### src/rtl/seg7_pkg.sv
// Shared glyph patterns, scan-digit enum and anode helper for the counter display.
package seg7_pkg;

    localparam int NUM_DIGITS = 3;

    typedef enum logic [1:0] {
        DIG_ONES = 2'd0,
        DIG_TENS = 2'd1,
        DIG_DIR  = 2'd2
    } digit_sel_t;

    typedef enum logic [1:0] {
        GLYPH_NUM,
        GLYPH_U,
        GLYPH_D,
        GLYPH_BLANK
    } glyph_kind_t;

    // Active-high patterns, bit order gfedcba
    localparam logic [6:0] SEG_0     = 7'h3F;
    localparam logic [6:0] SEG_1     = 7'h06;
    localparam logic [6:0] SEG_2     = 7'h5B;
    localparam logic [6:0] SEG_3     = 7'h4F;
    localparam logic [6:0] SEG_4     = 7'h66;
    localparam logic [6:0] SEG_5     = 7'h6D;
    localparam logic [6:0] SEG_6     = 7'h7D;
    localparam logic [6:0] SEG_7     = 7'h07;
    localparam logic [6:0] SEG_8     = 7'h7F;
    localparam logic [6:0] SEG_9     = 7'h6F;
    localparam logic [6:0] SEG_U     = 7'h3E;
    localparam logic [6:0] SEG_D     = 7'h5E;
    localparam logic [6:0] SEG_BLANK = 7'h00;

    function automatic logic [NUM_DIGITS-1:0] anode_onehot(input digit_sel_t sel);
        logic [NUM_DIGITS-1:0] onehot;
        onehot = '0;
        case (sel)
            DIG_ONES: onehot = 3'b001;
            DIG_TENS: onehot = 3'b010;
            DIG_DIR:  onehot = 3'b100;
            default:  onehot = 3'b001;
        endcase
        return onehot;
    endfunction

endpackage

### src/rtl/seg7_encode.sv
// Combinational glyph encoder: decimal digit or direction/blank glyph to active-high segments.
module seg7_encode
    import seg7_pkg::*;
(
    input  logic [3:0]  digit,
    input  glyph_kind_t kind,
    output logic [6:0]  pattern
);

    always_comb begin
        pattern = SEG_BLANK;
        case (kind)
            GLYPH_NUM: begin
                case (digit)
                    4'd0:    pattern = SEG_0;
                    4'd1:    pattern = SEG_1;
                    4'd2:    pattern = SEG_2;
                    4'd3:    pattern = SEG_3;
                    4'd4:    pattern = SEG_4;
                    4'd5:    pattern = SEG_5;
                    4'd6:    pattern = SEG_6;
                    4'd7:    pattern = SEG_7;
                    4'd8:    pattern = SEG_8;
                    4'd9:    pattern = SEG_9;
                    default: pattern = SEG_BLANK;
                endcase
            end
            GLYPH_U: pattern = SEG_U;
            GLYPH_D: pattern = SEG_D;
            default: pattern = SEG_BLANK;
        endcase
    end

endmodule

### src/rtl/seg7_count_display.sv
// Multiplexed 3-digit display of a 4-bit counter (two decimal digits plus U/d glyph).
// Optional macro LEADING_ZERO_BLANK_EN blanks the tens digit for values below 10.
module seg7_count_display
    import seg7_pkg::*;
#(
    parameter int REFRESH_DIV    = 100000,
    parameter bit SEG_ACTIVE_LOW = 1'b1,
    parameter bit AN_ACTIVE_LOW  = 1'b1
) (
    input  logic                  clk,
    input  logic                  rst,
    input  logic [3:0]            count_in,
    input  logic                  mode_in,
    output logic [6:0]            seg,
    output logic [NUM_DIGITS-1:0] an,
    output logic                  frame_start
);

    localparam int DIV_W = $clog2(REFRESH_DIV);

    logic [DIV_W-1:0] div_cnt;
    logic             tick;
    digit_sel_t       digit_sel;
    digit_sel_t       digit_next;
    logic [3:0]       snap_count;
    logic             snap_mode;
    logic             tens;
    logic [3:0]       ones;
    logic [3:0]       enc_digit;
    glyph_kind_t      enc_kind;
    logic [6:0]       enc_pattern;

    assign tick        = (div_cnt == DIV_W'(REFRESH_DIV - 1));
    assign frame_start = tick && (digit_sel == DIG_DIR) && !rst;
    assign tens        = (snap_count >= 4'd10);
    assign ones        = snap_count - (tens ? 4'd10 : 4'd0);

    always_comb begin
        digit_next = digit_sel;
        if (tick) begin
            case (digit_sel)
                DIG_ONES: digit_next = DIG_TENS;
                DIG_TENS: digit_next = DIG_DIR;
                default:  digit_next = DIG_ONES;
            endcase
        end
    end

    always_comb begin
        enc_digit = 4'd0;
        enc_kind  = GLYPH_BLANK;
        case (digit_sel)
            DIG_ONES: begin
                enc_kind  = GLYPH_NUM;
                enc_digit = ones;
            end
            DIG_TENS: begin
                enc_kind  = GLYPH_NUM;
                enc_digit = {3'b000, tens};
`ifdef LEADING_ZERO_BLANK_EN
                if (!tens) begin
                    enc_kind = GLYPH_BLANK;
                end
`endif
            end
            DIG_DIR:  enc_kind = snap_mode ? GLYPH_U : GLYPH_D;
            default:  enc_kind = GLYPH_BLANK;
        endcase
    end

    seg7_encode u_encode (
        .digit   (enc_digit),
        .kind    (enc_kind),
        .pattern (enc_pattern)
    );

    // Snapshot only at the frame boundary so a frame never mixes two counter values
    always_ff @(posedge clk) begin
        if (rst) begin
            div_cnt    <= '0;
            digit_sel  <= DIG_ONES;
            snap_count <= 4'd0;
            snap_mode  <= 1'b0;
            seg        <= {7{SEG_ACTIVE_LOW}};
            an         <= {NUM_DIGITS{AN_ACTIVE_LOW}};
        end else begin
            div_cnt   <= tick ? '0 : div_cnt + 1'b1;
            digit_sel <= digit_next;
            if (frame_start) begin
                snap_count <= count_in;
                snap_mode  <= mode_in;
            end
            seg <= enc_pattern ^ {7{SEG_ACTIVE_LOW}};
            an  <= anode_onehot(digit_sel) ^ {NUM_DIGITS{AN_ACTIVE_LOW}};
        end
    end

endmodule

### config.mk
export PLATFORM = ihp-sg13g2
export DESIGN_NAME = seg7_count_display
export DESIGN_NICKNAME = d
export VERILOG_FILES = /design/src/rtl/seg7_pkg.sv /design/src/rtl/seg7_encode.sv /design/src/rtl/seg7_count_display.sv
export SDC_FILE = /design/constraint.sdc
export NUM_CORES = 1
export LEC_CHECK = 0
export ABC_AREA = 1
export BUFFER_PORTS_ARGS = -buffer_cell sg13g2_buf_2
export CAP_MARGIN = 20
export CORE_UTILIZATION = 61
export CTS_CLUSTER_DIAMETER = 150
export DETAILED_ROUTE_END_ITERATION = 8
export PLACE_DENSITY_LB_ADDON = 0.3
export SLEW_MARGIN = 20
export SYNTH_ARGS = -nofsm -noshare
export SYNTH_HDL_FRONTEND = slang
export SYNTH_SLANG_ARGS = --single-unit
### constraint.sdc
create_clock -name clk -period 3.3 [get_ports clk]
set_clock_uncertainty 0.15 [all_clocks]
set_input_delay 0.495 -clock clk [delete_from_list [all_inputs] [get_ports clk]]
set_output_delay 0.495 -clock clk [all_outputs]
set_load 0.01 [all_outputs]
### ihp-sg13g2_excerpts/config.mk
# Excerpt of ihp-sg13g2/config.mk
# The design's config.mk overrides what is set with ?=.
export DONT_USE_CELLS += \
sg13g2_lgcp_1 \
sg13g2_sighold \
sg13g2_slgcp_1 \
sg13g2_dfrbp_2
export IO_PLACER_V ?= Metal2
export IO_PLACER_H ?= Metal3
export MIN_ROUTING_LAYER    ?= Metal2
export MAX_ROUTING_LAYER    ?= Metal5
### ihp-sg13g2_excerpts/tech.lef
# Excerpt of ihp-sg13g2/lef/sg13g2_tech.lef
LAYER Metal1
  TYPE ROUTING ;
  DIRECTION HORIZONTAL ;
  PITCH 0.42 ;
  WIDTH 0.16 ;
END Metal1
LAYER Metal2
  TYPE ROUTING ;
  DIRECTION VERTICAL ;
  PITCH 0.48 ;
  WIDTH 0.20 ;
END Metal2
LAYER Metal3
  TYPE ROUTING ;
  DIRECTION HORIZONTAL ;
  PITCH 0.42 ;
  WIDTH 0.20 ;
END Metal3
LAYER Metal4
  TYPE ROUTING ;
  DIRECTION VERTICAL ;
  PITCH 0.48 ;
  WIDTH 0.20 ;
END Metal4
LAYER Metal5
  TYPE ROUTING ;
  DIRECTION HORIZONTAL ;
  PITCH 0.42 ;
  WIDTH 0.20 ;
END Metal5
# Excerpt of ihp-sg13g2/lef/sg13g2_stdcell.lef
SITE CoreSite
  CLASS CORE ;
  SIZE 0.48 BY 3.78 ;
END CoreSite
### ihp-sg13g2_excerpts/setRC.tcl
# Excerpt of ihp-sg13g2/setRC.tcl
# kohm/um and pF/um, for estimates until the routed wires are extracted.
set_layer_rc -layer Metal2 -resistance 2.53519E-03 -capacitance 1.69121E-04
set_layer_rc -layer Metal3 -resistance 1.54329E-03 -capacitance 1.82832E-04
set_layer_rc -layer Metal4 -resistance 6.31424E-04 -capacitance 1.66454E-04
set_layer_rc -layer Metal5 -resistance 6.84051E-04 -capacitance 8.57431E-05
set_wire_rc -signal -resistance 2.07259E-03 -capacitance 1.73072E-04
set_wire_rc -clock -resistance 2.48603E-03 -capacitance 1.44812E-04
### ihp-sg13g2_excerpts/cells.lib
/* Parts of the Liberty data used for synthesis and timing (excerpt, values as in the source).
   Cells: for some kinds of gate, the type with the most total area after synthesis (run 1). It also
   covers part of the worst setup path after layout (run 1). Some of that path's arcs have their
   delay table, with only the index points near the path's slews and loads. Further tables are
   examples, with their first few index points only. Everything else is left out. */
/* ihp-sg13g2/lib/sg13g2_stdcell_typ_1p20V_25C.lib */
library (sg13g2_stdcell_typ_1p20V_25C) {
  delay_model : table_lookup;
  capacitive_load_unit (1,pf);
  leakage_power_unit : "1pW";
  time_unit : "1ns";
  voltage_unit : "1V";
  input_threshold_pct_fall : 50;
  input_threshold_pct_rise : 50;
  nom_temperature : 25;
  nom_voltage : 1.2;
  output_threshold_pct_fall : 50;
  output_threshold_pct_rise : 50;
  slew_lower_threshold_pct_fall : 20;
  slew_lower_threshold_pct_rise : 20;
  slew_upper_threshold_pct_fall : 80;
  slew_upper_threshold_pct_rise : 80;
  operating_conditions (sg13g2_stdcell_typ_1p20V_25C) {
    process : 1;
    temperature : 25;
    voltage : 1.2;
  }
  power_lut_template (POWER_7x7ds1) {
    variable_1 : input_transition_time;
    variable_2 : total_output_net_capacitance;
  }
  lu_table_template (TIMING_DELAY_7x7ds1) {
    variable_1 : input_net_transition;
    variable_2 : total_output_net_capacitance;
  }
  power_lut_template (passive_POWER_7x1ds1) {
    variable_1 : input_transition_time;
  }
  cell (sg13g2_a21oi_1) {
    area : 9.072;
    cell_leakage_power : 114.477;
    pin (Y) {
      direction : "output";
      function : "!((A1*A2)+B1)";
    }
    pin (A1) {
      direction : "input";
      capacitance : 0.00301392;
      rise_capacitance : 0.00298592;
      fall_capacitance : 0.00304192;
    }
    pin (A2) {
      direction : "input";
      capacitance : 0.00304949;
      rise_capacitance : 0.00309582;
      fall_capacitance : 0.00300316;
    }
    pin (B1) {
      direction : "input";
      capacitance : 0.00287829;
      rise_capacitance : 0.0029488;
      fall_capacitance : 0.00280779;
    }
  }
  cell (sg13g2_buf_2) {
    area : 9.072;
    pin (X) {
      direction : "output";
      function : "A";
      timing () {
        related_pin : "A";
        timing_sense : positive_unate;
        timing_type : combinational;
        cell_rise (TIMING_DELAY_7x7ds1) {
          index_1 ("0.0966, 0.174");
          index_2 ("0.001, 0.0468");
          values ( \
            "0.0935084, 0.164723", \
            "0.117733, 0.190429" \
          );
        }
      }
    }
    pin (A) {
      direction : "input";
      capacitance : 0.00261926;
      rise_capacitance : 0.002663;
      fall_capacitance : 0.00257552;
    }
  }
  cell (sg13g2_dfrbpq_1) {
    area : 48.9888;
    cell_leakage_power : 510.516;
    pin (Q) {
      direction : "output";
      function : "IQ";
      timing () {
        related_pin : "CLK";
        timing_sense : non_unate;
        timing_type : rising_edge;
        cell_fall (TIMING_DELAY_7x7ds1) {
          index_1 ("0.0186, 0.0966, 0.174");
          index_2 ("0.001, 0.0234");
          values ( \
            "0.154285, 0.209118", \
            "0.191894, 0.246853", \
            "0.217177, 0.272107" \
          );
        }
      }
    }
    pin (CLK) {
      direction : "input";
      capacitance : 0.00276968;
      rise_capacitance : 0.00296935;
      fall_capacitance : 0.00253673;
      internal_power () {
        rise_power (passive_POWER_7x1ds1) {
          index_1 ("0.0186, 0.0966, 0.174");
          values ( \
            "0.0110468, 0.0106605, 0.0106869" \
          );
        }
      }
    }
    pin (D) {
      direction : "input";
      capacitance : 0.00141962;
      rise_capacitance : 0.00140953;
      fall_capacitance : 0.00142972;
    }
    pin (RESET_B) {
      direction : "input";
      capacitance : 0.00508666;
      rise_capacitance : 0.00509659;
      fall_capacitance : 0.00507838;
    }
    ff (IQ,IQN) {
      clear : "RESET_B'";
      clocked_on : "CLK";
      next_state : "D";
    }
  }
  cell (sg13g2_inv_1) {
    area : 5.4432;
    cell_leakage_power : 63.0032;
    pin (Y) {
      direction : "output";
      function : "!(A)";
      timing () {
        related_pin : "A";
        timing_sense : negative_unate;
        timing_type : combinational;
        cell_rise (TIMING_DELAY_7x7ds1) {
          index_1 ("0.0186, 0.0966");
          index_2 ("0.001, 0.0234");
          values ( \
            "0.0205647, 0.0848969", \
            "0.0398334, 0.127379" \
          );
        }
      }
    }
    pin (A) {
      direction : "input";
      capacitance : 0.00286745;
      rise_capacitance : 0.0029192;
      fall_capacitance : 0.00281571;
    }
  }
  cell (sg13g2_nand2_1) {
    area : 7.2576;
    cell_leakage_power : 81.2456;
    pin (Y) {
      direction : "output";
      function : "!(A*B)";
    }
    pin (A) {
      direction : "input";
      capacitance : 0.00288593;
      rise_capacitance : 0.00292764;
      fall_capacitance : 0.00284422;
    }
    pin (B) {
      direction : "input";
      capacitance : 0.00297812;
      rise_capacitance : 0.00309603;
      fall_capacitance : 0.0028602;
    }
  }
  cell (sg13g2_nand4_1) {
    area : 10.8864;
    pin (Y) {
      direction : "output";
      function : "!(A*B*C*D)";
      timing () {
        related_pin : "A";
        timing_sense : negative_unate;
        timing_type : combinational;
        cell_fall (TIMING_DELAY_7x7ds1) {
          index_1 ("0.174, 0.3294");
          index_2 ("0.001, 0.0234, 0.039");
          values ( \
            "0.101703, 0.302745, 0.426483", \
            "0.128065, 0.362824, 0.492718" \
          );
        }
      }
      timing () {
        related_pin : "B";
        timing_sense : negative_unate;
        timing_type : combinational;
        cell_fall (TIMING_DELAY_7x7ds1) {
          index_1 ("0.0186, 0.0966, 0.174");
          index_2 ("0.001, 0.0234, 0.039");
          values ( \
            "0.0712232, 0.249198, 0.371532", \
            "0.0971045, 0.281225, 0.404159", \
            "0.115536, 0.311595, 0.435433" \
          );
        }
      }
    }
    pin (A) {
      direction : "input";
      capacitance : 0.00287103;
      rise_capacitance : 0.00290247;
      fall_capacitance : 0.00283958;
    }
    pin (B) {
      direction : "input";
      capacitance : 0.00301034;
      rise_capacitance : 0.00310698;
      fall_capacitance : 0.00291369;
    }
    pin (C) {
      direction : "input";
      capacitance : 0.00302907;
      rise_capacitance : 0.00313842;
      fall_capacitance : 0.00291972;
    }
    pin (D) {
      direction : "input";
      capacitance : 0.00299934;
      rise_capacitance : 0.00312127;
      fall_capacitance : 0.00287742;
    }
  }
  cell (sg13g2_nor2_1) {
    area : 7.2576;
    cell_leakage_power : 82.9235;
    pin (Y) {
      direction : "output";
      function : "!(A+B)";
      timing () {
        related_pin : "B";
        timing_sense : negative_unate;
        timing_type : combinational;
        cell_rise (TIMING_DELAY_7x7ds1) {
          index_1 ("0.174, 0.3294, 0.6408");
          index_2 ("0.001, 0.0234, 0.039");
          values ( \
            "0.0706742, 0.236449, 0.327929", \
            "0.0875366, 0.294866, 0.395804", \
            "0.110238, 0.382659, 0.507416" \
          );
        }
      }
      internal_power () {
        related_pin : "B";
        rise_power (POWER_7x7ds1) {
          index_1 ("0.0186, 0.0966, 0.174");
          index_2 ("0.001, 0.0234, 0.039");
          values ( \
            "0.00214703, 0.00254861, 0.00255102", \
            "0.00206685, 0.00230515, 0.00233929", \
            "0.00221496, 0.00228389, 0.00230219" \
          );
        }
      }
    }
    pin (A) {
      direction : "input";
      capacitance : 0.00304068;
      rise_capacitance : 0.00301218;
      fall_capacitance : 0.00306918;
    }
    pin (B) {
      direction : "input";
      capacitance : 0.00291906;
      rise_capacitance : 0.00299277;
      fall_capacitance : 0.00284534;
    }
  }
  cell (sg13g2_nor4_1) {
    area : 10.8864;
    pin (Y) {
      direction : "output";
      function : "!(A+B+C+D)";
      timing () {
        related_pin : "D";
        timing_sense : negative_unate;
        timing_type : combinational;
        cell_rise (TIMING_DELAY_7x7ds1) {
          index_1 ("0.0186, 0.0966");
          index_2 ("0.001, 0.0234");
          values ( \
            "0.0712824, 0.340684", \
            "0.0957404, 0.36616" \
          );
        }
      }
    }
    pin (A) {
      direction : "input";
      capacitance : 0.00298675;
      rise_capacitance : 0.0029524;
      fall_capacitance : 0.00302109;
    }
    pin (B) {
      direction : "input";
      capacitance : 0.003003;
      rise_capacitance : 0.00299387;
      fall_capacitance : 0.00301212;
    }
    pin (C) {
      direction : "input";
      capacitance : 0.00297233;
      rise_capacitance : 0.00298617;
      fall_capacitance : 0.00295848;
    }
    pin (D) {
      direction : "input";
      capacitance : 0.00283259;
      rise_capacitance : 0.00292446;
      fall_capacitance : 0.00274073;
    }
  }
}
Use of the excerpt's cells after synthesis (run 1)
{"cell": "dfrbpq_1", "count": 34, "area_um2": 1665.6}
{"cell": "nor2_1", "count": 27, "area_um2": 196.0}
{"cell": "inv_1", "count": 29, "area_um2": 157.9}
{"cell": "nand2_1", "count": 17, "area_um2": 123.4}
{"cell": "a21oi_1", "count": 12, "area_um2": 108.9}
{"cell": "nand4_1", "count": 6, "area_um2": 65.3}
{"cell": "nor4_1", "count": 1, "area_um2": 10.9}
{"cell": "other types (14)", "count": 48, "area_um2": 477.1}
{"cell": "total", "count": 174, "area_um2": 2805.0}

Cell delays on the worst setup path of the routed design (run 1)
With extracted wires. A load is pins plus wire; the timer also models wire resistance, so a delay can differ from the table's value at that load.
{"block": "layout_launch", "path_type": "reg-to-output", "launch_clock_arrival_ns": 0.2261}
{"cell": "dfrbpq_1", "arc": "CLK->Q", "edges": "rise->fall", "wire_delay_in_ns": 0.0000, "in_slew_ns": 0.0537, "fanout": 2, "load_cap_pF": 0.0084, "arc_delay_ns": 0.1892}
{"cell": "inv_1", "arc": "A->Y", "edges": "fall->rise", "wire_delay_in_ns": 0.0000, "in_slew_ns": 0.0346, "fanout": 3, "load_cap_pF": 0.0154, "arc_delay_ns": 0.0689}
{"cell": "nand4_1", "arc": "B->Y", "edges": "rise->fall", "wire_delay_in_ns": 0.0001, "in_slew_ns": 0.0709, "fanout": 1, "load_cap_pF": 0.0038, "arc_delay_ns": 0.1116}
{"cell": "nor4_1", "arc": "D->Y", "edges": "fall->rise", "wire_delay_in_ns": 0.0000, "in_slew_ns": 0.0834, "fanout": 2, "load_cap_pF": 0.0093, "arc_delay_ns": 0.1917}
{"cell": "nand4_1", "arc": "A->Y", "edges": "rise->fall", "wire_delay_in_ns": 0.0001, "in_slew_ns": 0.2113, "fanout": 2, "load_cap_pF": 0.0134, "arc_delay_ns": 0.2238}
{"cell": "nor2_1", "arc": "B->Y", "edges": "fall->rise", "wire_delay_in_ns": 0.0002, "in_slew_ns": 0.1977, "fanout": 3, "load_cap_pF": 0.0121, "arc_delay_ns": 0.1584}
{"cell": "buf_2", "arc": "A->X", "edges": "rise->rise", "wire_delay_in_ns": 0.0001, "in_slew_ns": 0.1398, "fanout": 1, "load_cap_pF": 0.0122, "arc_delay_ns": 0.1246}
{"block": "layout_path_end", "t_arrival_ns": 1.2951, "required_ns": 2.6550, "path_slack_ns": 1.3599}

==> results of run 1 <==
-- routing by layer --
metal   global-route usage, %  part of all wire [%]  up-vias
Metal3                  9.345                    45       21
Metal2                  14.94                    53      564
Metal4                      0                   1.3        0
Metal5                      0                     0        -
Metal1                      -                     -      683
-- path summary, 6_finish.rpt --
path | startpoint | to | slack, ns | cells past startpoint
setup / recovery | div_cnt[13]$_SDFF_PP0_ | frame_start | 1.36 | 6
hold / removal | div_cnt[0]$_SDFF_PP0_ | div_cnt[0]$_SDFF_PP0_ | 0.14 | 1
hold reg to reg | div_cnt[0]$_SDFF_PP0_ | div_cnt[0]$_SDFF_PP0_ | 0.14 | 1
setup reg to reg | div_cnt[0]$_SDFF_PP0_ | div_cnt[16]$_SDFF_PP0_ | 1.60 | 9
-- layout by cell type (no fill, tap or decap) --
cell type,n
sg13g2_nand2_2,2
sg13g2_buf_1,2
sg13g2_or2_1,1
sg13g2_nor3_2,3
sg13g2_o21ai_1,10
sg13g2_buf_2,26
sg13g2_nand2_1,17
sg13g2_nor2b_1,2
sg13g2_nor2_1,27
sg13g2_nor4_1,1
sg13g2_a21o_1,1
sg13g2_nand3_1,5
sg13g2_nand4_1,6
sg13g2_nor2b_2,1
sg13g2_a22oi_1,2
sg13g2_nor3_1,16
sg13g2_inv_1,35
sg13g2_tiehi,34
sg13g2_dfrbpq_1,34
sg13g2_a21oi_1,12
sg13g2_nand2b_2,1
sg13g2_and4_1,1
-- final cells by class --
cell class / count / area [µm²] / area share (%)
clock buffer: 9 / 81.65 / 2.464
timing repair buffer: 19 / 168.7 / 5.093
sequential: 34 / 1666 / 50.27
tie: 34 / 246.8 / 7.448
multi-input combinational: 108 / 959.8 / 28.97
clock inverter: 6 / 32.66 / 0.9858
inverter: 29 / 157.9 / 4.765
-- logic make-up (layout without fill, tap and decap cells) --
family	count (synthesis)	in the layout	share of synthesized area (%)
and+or+nand+nor	83	83	25.87
buffers and inverters	31	63	6.145
other	1	34	0.2587
DFF	34	34	59.38
AOI/OAI and AO/OA	25	25	8.342
-- per-stage QoR --
| step | setup slack, ns | instance area [µm²] | utilization [%] | cells |
|---|---|---|---|---|
| 2_1_floorplan | 1.760 | 3045 | - | 207 |
| 3_3_place_gp | 1.643 | 3199 | 74.08 | 224 |
| 3_5_place_dp | 1.617 | 3199 | 74.08 | 224 |
| 4_1_cts | 1.365 | 3313 | 76.72 | 239 |
| 5_1_grt | 1.193 | 3313 | 76.72 | 239 |
| 6_report | 1.360 | 3313 | 76.72 | 239 |
-- state kept, by name (all words and copies together) (netlist names) --
signal / flops
an: 3
digit_sel: 2
div_cnt: 17
seg: 7
snap_count: 4
snap_mode: 1
-- power by group through the flow --
stage | registers [W] | clock network, W | logic, W
2_1_floorplan | 0.000564 | 0 | 0.0000108
3_3_place_gp | 0.000563 | 0 | 0.0000192
3_5_place_dp | 0.000563 | 0 | 0.0000206
4_1_cts | 0.000554 | 0.000157 | 0.0000206
5_1_grt | 0.000554 | 0.000172 | 0.0000239
6_report | 0.000554 | 0.000151 | 0.0000210
-- critical path, cell delays in order, from the launching register on --
cell	delay (ns)
sg13g2_dfrbpq_1	0.19
sg13g2_inv_1	0.07
sg13g2_nand4_1	0.11
sg13g2_nor4_1	0.19
sg13g2_nand4_1	0.22
sg13g2_nor2_1	0.16
sg13g2_buf_2	0.12
-- cell usage after synthesis --
master,n
sg13g2_nand2_1,17
sg13g2_nor3_2,3
sg13g2_nor4_1,1
sg13g2_inv_1,29
sg13g2_nand2_2,2
sg13g2_a22oi_1,2
sg13g2_a21oi_1,12
sg13g2_o21ai_1,10
sg13g2_or2_1,1
sg13g2_tiehi,1
sg13g2_nor2_1,27
sg13g2_nor2b_1,2
sg13g2_nand3_1,5
sg13g2_buf_1,2
sg13g2_nand2b_2,1
sg13g2_and4_1,1
sg13g2_a21o_1,1
sg13g2_nand4_1,6
sg13g2_nor2b_2,1
sg13g2_nor3_1,16
sg13g2_dfrbpq_1,34
==> impl_metrics.tcl, run 1 <==
set metrics [dict create \
    run_status "complete, no violations" \
    detail_route.wirelength_mm 4.184 \
    antennaDiodeCount 0 \
    cts_max_path_buffers 2 \
    hold_slack_ns 0.1431 \
    power.net_switching_w 0.0001080 \
    floorplan.tapcells 0 \
    powerDensity_mw_per_mm2 219.3 \
    grt_overflow 0 \
    global_route_wire_length_before_repair_mm 6.897 \
    cts.repair_timing.setup_buffer_count 0 \
    power.share.sequential_pct 76.3 \
    fraction_of_the_yosys_area_taken_by_sequential_cells_pct 59.38 \
    netlist_instances 174 \
    grt_pass1_vias 1230 \
    post_cts.resized_instances 0 \
    final-max-slew-violation-count 0 \
    antenna_left 0 \
    min_period_over_period_pct 58.79 \
    finalSetupTns_ns 0 \
    grt_util_all_layers_pct 5.886 \
    start_util_pct 64.96 \
    cap_violations 0 \
    cts_htree_levels 3 \
    post_synthesis_instance_area_mm2 0.002805 \
    synthDistinctLibCells 21 \
    detail_route.first_pass.iterations 4 \
    dr_wl_metal3_mm 1.900 \
    max-vdd-ir-drop_v 0.001870 \
    synth_area_leaders "sg13g2_dfrbpq_1 59%, sg13g2_nor2_1 7.0%, sg13g2_inv_1 5.6%" \
    critPathRequiredTime_ns 2.65 \
    tritoncts "built" \
    wl_metal4_um 55 \
    timing.critical_path.from_type "register" \
    min_period_ns 1.940 \
    timing.setup.critical_path_class "register to output port" \
    pins_over_their_fanout_limit 0 \
    place.detailed.hpwl_mm 3.383 \
    finalPower_w 0.0007266 \
    area.growth.synth_to_final_pct 18.11 \
    placement.io_buffers 17 \
    initial_antenna_violation_count 0 \
    ioPinCount 18 \
    yosysTopAreaCell "sg13g2_dfrbpq_1" \
    ys.warnings.count 1 \
    metal2_length_mm 2.229 \
    worst_slew_margin_rel_pct 91.42 \
    switching_share_pct 14.86 \
    fp.dieArea_mm2 0.01057 \
    clkPwrFrac_pct 20.8 \
    worst-path-max-fanout 3 \
    rsz0062_at_grt "false" \
    fp.dieH_um 102.8 \
    die_width_um 102.8 \
    grt_max_degree 9 \
    synth_top_cell_area_share_pct 59.38 \
    fin_nets 242 \
    route.vias.total 1268 \
    wire_per_inst_um 17.51 \
    viasPerCell 5.305 \
    cellInternalPower_w 0.0006185 \
    critical_path.endpoint_type "output port" \
    drt_iter0_markers 43 \
    share_comb_of_total_power_pct 2.9 \
    finalWeightedCongestion 0.4709 \
    clk_latency_ns 0.23 \
    clk_transition_reported_paths_ns 0.06 \
    cts_inserted_buffers 9 \
    cts_num_sinks 34 \
    fp-row-count 17 \
    core_area_mm2 0.004318 \
    timing_worst_slew_pin_value_ns 0.2151 \
    root_driver "sg13g2_buf_2" \
    hold_buffer_count_at_cts 0 \
    path_type_of_the_worst_min_delay_path "register to register" \
    cp.arrival_ns 1.30 \
    finalHoldViolations 0 \
    syn_avg_cell_area_um2 16.12 \
    filler_cell_count 190 \
    pleak_nw 78.34 \
    drc 0 \
    max_freq_mhz 515.4 \
    synth-seq-cells 34 \
    layout-drive-gt1-share_pct 13.81 \
    setup_violators_final 0 \
]
Note: power is estimated with default switching activity, not from simulation.
==> inputs of run 2 (changes only) <==
--- a/config.mk
+++ b/config.mk
@@ -8,7 +8,7 @@
 export ABC_AREA = 1
 export BUFFER_PORTS_ARGS = -buffer_cell sg13g2_buf_2
 export CAP_MARGIN = 20
-export CORE_UTILIZATION = 61
+export CORE_UTILIZATION = 57
 export CTS_CLUSTER_DIAMETER = 150
 export DETAILED_ROUTE_END_ITERATION = 8
 export PLACE_DENSITY_LB_ADDON = 0.3
==> constraint.sdc (replaced) <==
create_clock -name clk -period 1.9 [get_ports clk]
set_clock_uncertainty 0.15 [all_clocks]
set_input_delay 0.285 -clock clk [delete_from_list [all_inputs] [get_ports clk]]
set_output_delay 0.285 -clock clk [all_outputs]
set_load 0.01 [all_outputs]
==> run 2 against run 1 <==
Via count down 2.1%; setup slack got worse by 1.2 ns; clock power is 130% higher; global-route usage down 0.19 points; cell area grew 1.5%; clock-buffer cell count is the same; register-to-register slack got worse by 1.4 ns; critical path depth rose by 3; cell count stayed put; worst hold slack lost 0.066 ns; sequential share of layout area fell by 0.73 points; largest cell class unchanged.
==> impl_metrics.tcl, run 2 (synthesized netlist as in run 1, its figures left out) <==
set metrics [dict create \
    run_status "complete, no violations" \
    worst_r2r_endpoint "div_cnt[16]$_SDFF_PP0_" \
    placement.io_buffers 17 \
    worst-path-max-fanout 6 \
    min_period_over_period_pct 89.69 \
    rsz0062_at_grt "false" \
    route.vias.total 1242 \
    timing_worst_slew_pin_value_ns 0.2155 \
    cells_on_worst_reg2reg_path 9 \
    drc 0 \
    grt_overflow 0 \
    detail_route.wirelength_mm 3.954 \
    timing.critical_path.from_type "register" \
    layout.cells.most_common_list "35 x sg13g2_inv_1, 34 x sg13g2_dfrbpq_1, 34 x sg13g2_tiehi" \
    clk_transition_reported_paths_ns 0.04 \
    cts_max_path_buffers 2 \
    register_bank_with_the_most_flops "div_cnt" \
    final_common_cell "sg13g2_inv_1" \
    place_inst 224 \
    fin_nets 242 \
    holdCritStartpoint "count_in[0]" \
    start_util_pct 59.23 \
    cts_inserted_buffers 9 \
    grt_util_all_layers_pct 5.700 \
    drt_iter0_markers 52 \
    core_area_mm2 0.004736 \
    path_type_of_the_worst_min_delay_path "input pin to register" \
    largestRegisters "div_cnt: 17 flops, seg: 7 flops, snap_count: 4 flops" \
    timing.setup.critical_path_class "register to register" \
    pleak_nw 99.92 \
    fp.dieArea_mm2 0.01106 \
    post_layout_nonfiller_instances 239 \
    layout-drive-gt1-share_pct 13.81 \
    powerDensity_mw_per_mm2 402.3 \
    max-vdd-ir-drop_v 0.002694 \
    grt_pass1_vias 1223 \
    worst_hold_path.endpoint "snap_count[0]$_SDFFE_PP0P_" \
    final_cell_area_mm2 0.003362 \
    grt_max_degree 9 \
    viasPerCell 5.197 \
    cts_num_sinks 34 \
    dpl_cell_area_mm2 0.003199 \
    floorplan.tapcells 0 \
    finalWeightedCongestion 0.4508 \
    max_freq_mhz 586.8 \
    antennaDiodeCount 0 \
    initial_antenna_violation_count 0 \
    cap_violations 0 \
    critPathRequiredTime_ns 1.85 \
    global_route_wire_length_before_repair_mm 6.811 \
    fp-row-count 18 \
    setup_violators_final 0 \
    cts.repair_timing.setup_buffer_count 0 \
    clk_latency_ns 0.22 \
    final_util_pct 71.00 \
    post_cts.resized_instances 0 \
    critical_path.reg2reg.startpoint "div_cnt[0]$_SDFF_PP0_" \
    min_delay_path_depth 3 \
    finalPower_w 0.001353 \
    cp.arrival_ns 1.66 \
    wire_per_inst_um 16.54 \
    hold_buffer_count_at_cts 0 \
    finalSetupTns_ns 0 \
    worst_slew_margin_rel_pct 91.41 \
    root_driver "sg13g2_buf_4" \
    pins_over_their_fanout_limit 0 \
    final-max-slew-violation-count 0 \
    area.growth.synth_to_final_pct 19.86 \
    setup.worst_path.start "div_cnt[0]$_SDFF_PP0_" \
    cts_htree_levels 3 \
    min_period_ns 1.704 \
    finalHoldViolations 0 \
    fp.dieH_um 105.2 \
    tritoncts "built" \
    largest_register_ff_count 17 \
    critical_path.endpoint_type "register" \
    ioPinCount 18 \
    antenna_left 0 \
    detail_route.first_pass.iterations 4 \
    die_width_um 105.2 \
    place.detailed.hpwl_mm 3.050 \
    reg_to_reg_setup_timing_slack_ns 0.20 \
]
run 2: through the flow:
step | hold WS, ns | setup WS, ns
after floorplan | 0.1079 | 0.4169
after global placement | 0.1168 | 0.3154
after detailed placement | 0.1264 | 0.2391
after CTS | 0.07160 | 0.1953
after global routing | 0.07578 | 0.01993
final | 0.07665 | 0.1959
run 2: final cells by class:
class                           count  area [µm²]
Sequential cell                    34        1666
Fill cell                         224        1374
Multi-Input combinational cell    108       959.8
Tie cell                           34       246.8
Timing Repair Buffer               19       168.7
Inverter                           29       157.9
Clock buffer                        9       130.6
Clock inverter                      6       32.66
run 2: worst max-delay path by stage:
| stage | end | cells past startpoint |
|---|---|---|
| final | div_cnt[16]$_SDFF_PP0_ | 9 |
| after global routing | div_cnt[16]$_SDFF_PP0_ | 9 |
| after CTS | div_cnt[16]$_SDFF_PP0_ | 9 |
| after detailed placement | div_cnt[16]$_SDFF_PP0_ | 9 |
| after global placement | div_cnt[16]$_SDFF_PP0_ | 9 |
| after floorplan | div_cnt[16]$_SDFF_PP0_ | 9 |
run 2: power by group:
part / switching, W / internal (W) / total (W)
Sequential: 0.00000264 / 0.000965 / 0.000967
Combinational: 0.0000233 / 0.0000116 / 0.0000349
Clock: 0.000168 / 0.000183 / 0.000351
Total: 0.000194 / 0.00116 / 0.00135
run 2: worst max-delay path, cell delays in order (launching register included):
cell             delay (ns)
sg13g2_dfrbpq_1        0.21
sg13g2_nand2_2         0.08
sg13g2_nor3_2          0.17
sg13g2_nand4_1         0.22
sg13g2_nor3_2          0.17
sg13g2_nand4_1         0.21
sg13g2_nor3_2          0.18
sg13g2_nand2_2         0.09
sg13g2_nand2b_2        0.04
sg13g2_nor2b_2         0.09
run 2: metal layers:
metal / vias up / track usage (%) / wire [µm]
Metal4: 0 / 0.1787 / 87
Metal1: 685 / - / -
Metal2: 532 / 14.39 / 2123
Metal3: 25 / 8.946 / 1743
Metal5: - / 0 / 0
==> inputs of run 3 (changes only) <==
--- a/config.mk
+++ b/config.mk
@@ -11,7 +11,7 @@
 export CORE_UTILIZATION = 57
 export CTS_CLUSTER_DIAMETER = 150
 export DETAILED_ROUTE_END_ITERATION = 8
-export PLACE_DENSITY_LB_ADDON = 0.3
+export PLACE_DENSITY = 0.81
 export SLEW_MARGIN = 20
 export SYNTH_ARGS = -nofsm -noshare
 export SYNTH_HDL_FRONTEND = slang
==> run 3 against run 2 <==
Core utilization is the same; largest cell class unchanged; sequential power is essentially flat; first-iteration DRC count shrank 27%; combinational power about the same.
==> impl_metrics.tcl, run 3 (synthesized netlist as in run 1, its figures left out) <==
set metrics [dict create \
    cts_inserted_buffers 9 \
    layout.cells.most_common_list "35 x sg13g2_inv_1, 34 x sg13g2_dfrbpq_1, 34 x sg13g2_tiehi" \
    grt_util_all_layers_pct 5.834 \
    ioPinCount 18 \
    post_cts.resized_instances 0 \
    filler_cell_count 238 \
    start_util_pct 59.23 \
    cts.repair_timing.setup_buffer_count 0 \
    timing.setup.critical_path_class "register to register" \
    rsz0062_at_grt "false" \
    global_route_wire_length_before_repair_mm 6.912 \
    drc 0 \
    register_bank_with_the_most_flops "div_cnt" \
    clk_transition_reported_paths_ns 0.05 \
    critPathRequiredTime_ns 1.85 \
    finalHoldViolations 0 \
    grt_overflow 0 \
    dp_slack_ns 0.2398 \
    reg_to_reg_setup_timing_slack_ns 0.24 \
    tritoncts "built" \
    viasPerCell 5.054 \
    path_type_of_the_worst_min_delay_path "input pin to register" \
    detail_route.wirelength_mm 4.168 \
    timing.critical_path.from_type "register" \
    hold_buffer_count_at_cts 0 \
    antennaDiodeCount 0 \
    die_width_um 105.2 \
    initial_antenna_violation_count 0 \
    run_status "complete, no violations" \
    fin_nets 242 \
    fp.dieArea_mm2 0.01106 \
    pleak_nw 99.13 \
    fp.dieH_um 105.2 \
    core_area_mm2 0.004736 \
    root_driver "sg13g2_buf_4" \
    grt_max_degree 9 \
    finalWorstSetupSlack_ns 0.2363 \
    route.vias.total 1208 \
    floorplan.tapcells 0 \
    detail_route.first_pass.iterations 4 \
    placement.io_buffers 17 \
    cts_num_sinks 34 \
    area.growth.synth_to_final_pct 19.86 \
    max-vdd-ir-drop_v 0.003922 \
    grt_pass1_vias 1244 \
    worst_slew_margin_rel_pct 91.24 \
    cp.arrival_ns 1.61 \
    final_util_pct 71.00 \
    min_period_ns 1.664 \
    timing_worst_slew_pin_value_ns 0.2196 \
    final-max-slew-violation-count 0 \
    ff_latch_area_mm2 0.001666 \
    place.detailed.hpwl_mm 3.276 \
    finalWeightedCongestion 0.4606 \
    setup_violators_final 0 \
    finalSetupTns_ns 0 \
    final_common_cell "sg13g2_inv_1" \
    wire_per_inst_um 17.44 \
    antenna_left 0 \
    max_freq_mhz 601.1 \
    multi_input_comb_area_um2 959.8 \
    powerDensity_mw_per_mm2 403.3 \
    cap_violations 0 \
    clk_latency_ns 0.22 \
    cts_max_path_buffers 2 \
    worst-path-max-fanout 6 \
    min_period_over_period_pct 87.56 \
    layout-drive-gt1-share_pct 13.81 \
    fp-row-count 18 \
    pins_over_their_fanout_limit 0 \
    largestRegisters "div_cnt: 17 flops, seg: 7 flops, snap_count: 4 flops" \
    largest_register_ff_count 17 \
    drt_iter0_markers 38 \
    critical_path.endpoint_type "register" \
    cts_htree_levels 3 \
]
==> run 3: cell counts in the layout (fill, tap and decap cells not counted) <==
No cell type changed its count.
==> run 3: metal layers <==
| metal | track usage, % | wire (µm) | vias up |
|---|---|---|---|
| Metal1 | - | - | 688 |
| Metal2 | 14.83 | 2287 | 494 |
| Metal3 | 9.212 | 1778 | 26 |
| Metal4 | 0 | 102 | 0 |
| Metal5 | 0 | 0 | - |
==> run 3: through the flow <==
step / hold WS [ns] / total power [W] / std cells / area [µm²]
2_1_floorplan: 0.1079 / 0.0009981 / 207 / 3045
6_report: 0.08958 / 0.001356 / 239 / 3362
3_3_place_gp: 0.1168 / 0.001011 / 224 / 3199
4_1_cts: 0.07989 / 0.001368 / 239 / 3362
3_5_place_dp: 0.1304 / 0.001013 / 224 / 3199
5_1_grt: 0.09572 / 0.001409 / 239 / 3362
==> run 3: worst paths after layout <==
check                                      startpoint                          to  cells after the start
worst max-delay path            div_cnt[0]$_SDFF_PP0_      div_cnt[16]$_SDFF_PP0_                      9
worst min-delay path                      count_in[0]  snap_count[0]$_SDFFE_PP0P_                      3
worst max register to register  div_cnt[0]$_SDFF_PP0_      div_cnt[16]$_SDFF_PP0_                      9
worst min register to register  div_cnt[0]$_SDFF_PP0_       div_cnt[0]$_SDFF_PP0_                      1
==> run 3: area by class of cell <==
cell class	count	share of cell area, %
clock buffers	9	3.886
repair buffers	19	5.019
multi-input cells	108	28.55
tie cells	34	7.339
flip-flops and latches	34	49.54
clock inverters	6	0.9714
inverters	29	4.695
==> run 3: critical path: stages, from the launching register on <==
cell             delay [ns]
sg13g2_dfrbpq_1        0.20
sg13g2_nand2_2         0.08
sg13g2_nor3_2          0.16
sg13g2_nand4_1         0.22
sg13g2_nor3_2          0.16
sg13g2_nand4_1         0.20
sg13g2_nor3_2          0.18
sg13g2_nand2_2         0.09
sg13g2_nand2b_2        0.03
sg13g2_nor2b_2         0.08
==> run 3: report_power, final <==
group | internal [W] | switching [W]
combinational | 0.0000116 | 0.0000236
sequential | 0.000964 | 0.00000278
clock | 0.000183 | 0.000171
